--- src/rtl/perceptron_infer_stream.sv ---
`default_nettype none
// ============================================================================
// Module      : perceptron_infer_stream
// Description : Streaming single-layer perceptron inference. Loads N weights
//               plus a bias serially, then classifies N-element input vectors.
// Revision    : 1.0 - initial release
// ============================================================================
module perceptron_infer_stream #(
    parameter int INPUT_UNITS = 2,
    parameter int CNT_W       = 16
) (
    input  logic             clk,
    input  logic             rst,
    input  logic             load_valid,
    output logic             load_ready,
    input  logic [31:0]      load_data,
    input  logic             act_sel,
    input  logic             in_valid,
    output logic             in_ready,
    input  logic [31:0]      in_data,
    output logic             out_valid,
    input  logic             out_ready,
    output logic [31:0]      out_sum,
    output logic [31:0]      out_pred,
    output logic             weights_valid,
    output logic [CNT_W-1:0] samples_done
);

    localparam int c_load_w = $clog2(INPUT_UNITS + 1);
    localparam int c_idx_w  = (INPUT_UNITS > 1) ? $clog2(INPUT_UNITS) : 1;

    localparam logic [c_load_w-1:0] c_load_last = c_load_w'(INPUT_UNITS);
    localparam logic [c_load_w-1:0] c_load_one  = c_load_w'(1);
    localparam logic [c_idx_w-1:0]  c_elem_last = c_idx_w'(INPUT_UNITS - 1);
    localparam logic [c_idx_w-1:0]  c_elem_one  = c_idx_w'(1);
    localparam logic [CNT_W-1:0]    c_cnt_one   = CNT_W'(1);

    typedef enum logic [1:0] {
        ST_EMPTY  = 2'd0,
        ST_IDLE   = 2'd1,
        ST_ACCUM  = 2'd2,
        ST_OUTPUT = 2'd3
    } state_t;

    state_t                r_state;
    state_t                w_next_state;
    logic [31:0]           r_weights [INPUT_UNITS];
    logic [31:0]           r_bias;
    logic [c_load_w-1:0]   r_load_idx;
    logic [c_idx_w-1:0]    r_elem_idx;
    logic [31:0]           r_acc;
    logic [31:0]           r_out_sum;
    logic [31:0]           r_out_pred;
    logic                  r_weights_valid;
    logic [CNT_W-1:0]      r_samples_done;

    logic                  w_load_ready;
    logic                  w_in_ready;
    logic                  w_out_valid;
    logic                  w_load_fire;
    logic                  w_in_fire;
    logic                  w_out_fire;
    logic                  w_load_bias;
    logic                  w_last;
    logic                  w_idle_accept;
    logic [31:0]           w_weight;
    logic [31:0]           w_prod;
    logic [31:0]           w_sum;
    logic [31:0]           w_act;

    assign w_load_bias   = (r_load_idx == c_load_last);
    assign w_last        = (r_elem_idx == c_elem_last);
    assign w_idle_accept = r_weights_valid && (r_load_idx == '0);

    always_ff @(posedge clk or posedge rst) begin
        if (rst) begin
            r_state <= ST_EMPTY;
        end else begin
            r_state <= w_next_state;
        end
    end

    // A sample already in ACCUM always runs to completion: a load whose first
    // beat coincided with sample beat 0 is paused by load_ready=0, so the
    // remaining old weights stay intact for the rest of that sample.
    always_comb begin
        w_next_state = r_state;
        w_load_ready = 1'b0;
        w_in_ready   = 1'b0;
        w_out_valid  = 1'b0;
        case (r_state)
            ST_EMPTY: begin
                w_load_ready = 1'b1;
                if (load_valid && w_load_bias) begin
                    w_next_state = ST_IDLE;
                end
            end
            ST_IDLE: begin
                w_load_ready = 1'b1;
                w_in_ready   = w_idle_accept;
                if (in_valid && w_idle_accept) begin
                    w_next_state = w_last ? ST_OUTPUT : ST_ACCUM;
                end
            end
            ST_ACCUM: begin
                w_in_ready = 1'b1;
                if (in_valid && w_last) begin
                    w_next_state = ST_OUTPUT;
                end
            end
            ST_OUTPUT: begin
                w_out_valid = 1'b1;
                if (out_ready) begin
                    w_next_state = ST_IDLE;
                end
            end
            default: begin
                w_next_state = ST_EMPTY;
            end
        endcase
    end

    assign w_load_fire = load_valid && w_load_ready;
    assign w_in_fire   = in_valid && w_in_ready;
    assign w_out_fire  = w_out_valid && out_ready;

    always_comb begin
        w_weight = '0;
        for (int i = 0; i < INPUT_UNITS; i++) begin
            if (r_elem_idx == c_idx_w'(i)) begin
                w_weight = r_weights[i];
            end
        end
    end

    // Low 32 bits of the product are identical for signed and unsigned operands.
    assign w_prod = w_weight * in_data;
    assign w_sum  = ((r_elem_idx == '0) ? r_bias : r_acc) + w_prod;
    assign w_act  = act_sel ? w_sum : {31'd0, ~w_sum[31]};

    always_ff @(posedge clk or posedge rst) begin
        if (rst) begin
            for (int i = 0; i < INPUT_UNITS; i++) begin
                r_weights[i] <= '0;
            end
            r_bias          <= '0;
            r_load_idx      <= '0;
            r_weights_valid <= 1'b0;
        end else if (w_load_fire) begin
            if (w_load_bias) begin
                r_bias          <= load_data;
                r_load_idx      <= '0;
                r_weights_valid <= 1'b1;
            end else begin
                for (int i = 0; i < INPUT_UNITS; i++) begin
                    if (r_load_idx == c_load_w'(i)) begin
                        r_weights[i] <= load_data;
                    end
                end
                r_load_idx <= r_load_idx + c_load_one;
                if (r_load_idx == '0) begin
                    r_weights_valid <= 1'b0;
                end
            end
        end
    end

    always_ff @(posedge clk or posedge rst) begin
        if (rst) begin
            r_elem_idx     <= '0;
            r_acc          <= '0;
            r_out_sum      <= '0;
            r_out_pred     <= '0;
            r_samples_done <= '0;
        end else begin
            if (w_in_fire) begin
                r_acc <= w_sum;
                if (w_last) begin
                    r_out_sum  <= w_sum;
                    r_out_pred <= w_act;
                    r_elem_idx <= '0;
                end else begin
                    r_elem_idx <= r_elem_idx + c_elem_one;
                end
            end
            if (w_out_fire) begin
                r_samples_done <= r_samples_done + c_cnt_one;
            end
        end
    end

    assign load_ready    = w_load_ready;
    assign in_ready      = w_in_ready;
    assign out_valid     = w_out_valid;
    assign out_sum       = r_out_sum;
    assign out_pred      = r_out_pred;
    assign weights_valid = r_weights_valid;
    assign samples_done  = r_samples_done;

endmodule
`default_nettype wire

--- config.mk ---
export PLATFORM = asap7
export DESIGN_NAME = perceptron_infer_stream
export DESIGN_NICKNAME = d
export VERILOG_FILES = /design/src/rtl/perceptron_infer_stream.sv
export SDC_FILE = /design/constraint.sdc
export NUM_CORES = 2
export LEC_CHECK = 0
export BUFFER_PORTS_ARGS = -buffer_cell BUFx2_ASAP7_75t_R
export CORE_ASPECT_RATIO = 1.4
export CORE_MARGIN = 1
export CORE_UTILIZATION = 40
export CORNER = TC
export CTS_BUF_LIST = BUFx4_ASAP7_75t_R BUFx8_ASAP7_75t_R
export DETAILED_ROUTE_END_ITERATION = 10
export GPL_TIMING_DRIVEN = 0
export PLACE_DENSITY = 0.66
export SYNTH_ARGS = -nofsm -noshare
export SYNTH_HDL_FRONTEND = slang
export SYNTH_SLANG_ARGS = --single-unit
--- constraint.sdc ---
# times in ps, capacitances in fF
create_clock -name clk -period 1486 [get_ports clk]
set_clock_uncertainty 20 [all_clocks]
set_input_delay 74.3 -clock clk [delete_from_list [all_inputs] [get_ports clk]]
set_output_delay 74.3 -clock clk [all_outputs]
set_load 1 [all_outputs]
==> results.cfg <==
[status]
status = finished, final reports clean

[final_layout]
n_antenna_cell = 0
area_growth_pct = 10.9
drive_above_1_share = 0.389
fin_nets = 4085

[synth]
seq_area_frac_synth = 0.215
synth-simple-area-share = 0.198
synth_cells = 3155
synth_ff_type = DFFASRHQNx1
synth_comb_area_leader = adder cells
synth_compound_area_frac = 0.116
yosys.area_share.adder = 0.241
synth_warnings = 1
ys_types = 35
synth_async_sr_flop_share = 1.00
synth_xor_area_frac = 0.102
netlist_area_um2 = 378
synth_seq_cells = 214
syn_area_per_cell_um2 = 0.120

[clock_network]
clock-root-buffer = BUFx8
clk_latency_ps = 86
cts_resized = 0
numCtsBuffers = 22
path_clk_slew_ps = 18
clock_sinks = 214
cts_tree = built
cts-htree-levels = 1
cts_buffer_depth = 3

[routing]
viasPerCell = 6.73
via_count = 26500
drt_first_iter_violations = 618
wl_per_cell_um = 2.59
wirelength_um = 10200
drc = 0
drtAntennaViolNets = 0
first_pass_iters = 6

[sta]
fmax_ghz = 0.690
fin_crit_ps = 1450
drv_slew = 0
timing.final.crit_share = 0.976
finalHoldViolCount = 0
worst_slew_pin_slew_ps = 220
setup_viol = 0
slew_headroom = 0.311
setup_tns_ps = 0
rsz0062_at_grt = false

[global_route]
grt-ovfl-total = 0
grt_pass1_vias = 25100
track_usage = 0.114
grt_pass1_wl_um = 15000
grt_max_degree = 60

[die]
die_y_um = 38.4
initial_utilization = 0.403
die-area_um2 = 1070
die_w_um = 28.0
ios = 154
rows = 134
core_um2 = 938

[critical_path]
crit_type = reg -> reg
worstPathRequired_ps = 1531
cp-start-kind = register
cp_max_fo = 10
timing.critical_path.mode_cell = FAx1
max_stage_delay_ps = 102
arrival_ps = 1495
cp-end-kind = register
cp_slowest_cell = FAx1

[place]
portBuffers = 148
hpwl_um = 8580
gp_congestion = 0.647

[run]
drv_cap = 0

[worst_hold_path]
hold_path.class = in -> reg
[through the flow]
| step | utilization | hold slack (ps) | setup slack, ps | std cells | area [µm²] |
|---|---|---|---|---|---|
| finish | 0.446 | 4.41 | 36.4 | 3939 | 419 |
| global route | 0.446 | 0.392 | 2.91 | 3939 | 419 |
| CTS | 0.445 | 0.445 | 15.6 | 3925 | 418 |
| detailed placement | 0.437 | 37.4 | 1.25 | 3856 | 409 |
| global placement | 0.435 | 37.1 | 1.42 | 3852 | 408 |
| floorplan | - | 34.1 | 211 | 3368 | 387 |
[flip-flops by register name, indices dropped and copies added, names as in the netlist]
register       flops
out_pred          32
out_sum           32
r_acc             32
r_bias            32
r_elem_idx         1
r_load_idx         2
r_state            2
r_weights         64
samples_done      16
weights_valid      1
[cell usage in the layout (no fill, tap or decap), types with 4 or more instances in the layout]
| master | count |
|---|---|
| INVx1 | 829 |
| AND2x2 | 546 |
| FAx1 | 426 |
| BUFx2 | 338 |
| DFFASRHQNx1 | 214 |
| TIEHIx1 | 214 |
| NAND2x1 | 192 |
| XNOR2x2 | 172 |
| OA21x2 | 152 |
| AO21x1 | 71 |
| XOR2x2 | 66 |
| NOR2x1 | 51 |
| AOI21x1 | 37 |
| OAI21x1 | 37 |
| AND3x1 | 32 |
| MAJx2 | 31 |
| AO32x1 | 30 |
| OAI22x1 | 28 |
| BUFx8 | 28 |
| BUFx3 | 17 |
| OR3x1 | 17 |
| OR2x2 | 15 |
| OA211x2 | 12 |
| BUFx4 | 8 |
| AO22x1 | 7 |
| AO221x1 | 5 |
| OA222x2 | 4 |
| AOI211x1 | 4 |
| BUFx24 | 4 |
[area by class of cell]
| class | count | area, µm² |
|---|---|---|
| Multi-Input combinational cell | 1948 | 248 |
| Timing Repair Buffer | 197 | 16.0 |
| Sequential cell | 214 | 81.1 |
| Clock inverter | 2 | 0.117 |
| Tap cell | 336 | 9.80 |
| Buffer | 162 | 11.9 |
| Tie cell | 214 | 9.36 |
| Fill cell | 4904 | 519 |
| Clock buffer | 36 | 5.72 |
| Inverter | 830 | 36.3 |
[metal layers]
| metal | GRT usage | up-vias | routed length [µm] |
|---|---|---|---|
| M1 | - | 8912 | - |
| M2 | 0.224 | 15600 | 2920 |
| M3 | 0.272 | 1732 | 5810 |
| M4 | 0.0178 | 276 | 953 |
| M5 | 0.0369 | 2 | 502 |
| M6 | 0 | 0 | 3 |
| M7 | 0 | - | 0 |
[cells in the mapped netlist, drive strengths merged (30+ instances only)]
master	count	area, µm²
MAJ	31	4.07
AO32	30	3.50
NOR2	51	4.46
DFFASRHQN	214	81.1
AO21	71	6.21
AND3	32	2.80
FA	426	87.0
INV	830	36.3
OA21	152	15.5
OAI21	37	4.32
BUF	162	11.9
AOI21	37	4.32
NAND2	192	16.8
XOR2	66	10.6
AND2	546	47.8
XNOR2	174	27.9
[path summary, 6_finish.rpt]
path / depth (start not counted) / slack (ps) / from / end
setup / recovery: 37 / 36 / r_elem_idx / out_pred[31]
min in group asynchronous: 4 / 11 / rst / out_sum[25]
max in group asynchronous: 6 / 1272 / rst / r_weights[8]
hold / removal: 3 / 4 / load_valid / r_load_idx[0]
setup reg to reg: 37 / 36 / r_elem_idx / out_pred[31]
hold reg to reg: 1 / 37 / out_sum[18] / out_sum[18]
[cell families (layout without fill, tap and decap cells)]
family,count (synthesis),count (layout)
and+or+nand+nor,856,856
buffers and inverters,992,1227
other,1,214
adders and majority gates,457,457
DFF,214,214
AOI/OAI and AO/OA,395,395
xor gates and xnor gates,240,240
[repair_timing]
action                     in CTS  in global routing
hold buffers                   30                  3
setup endpoints to repair       3                  7
hold endpoints to repair      127                  8
pin swaps                       1                  6
setup buffers                   1                 11
cloned                          0                  0
[worst max-delay path: cells and delay by family (launching register included)]
family	cells	cell delay (ps)
XOR/XNOR	2	83
buffers and inverters	9	346
flip-flops	1	86
AND/OR/NAND/NOR	4	98
AO/OA/AOI/OAI	13	379
adder cells (fa/ha/maj)	9	382
Power is not shown: default switching activity piles up to over one toggle a cycle in this logic, so the estimate is an artifact.
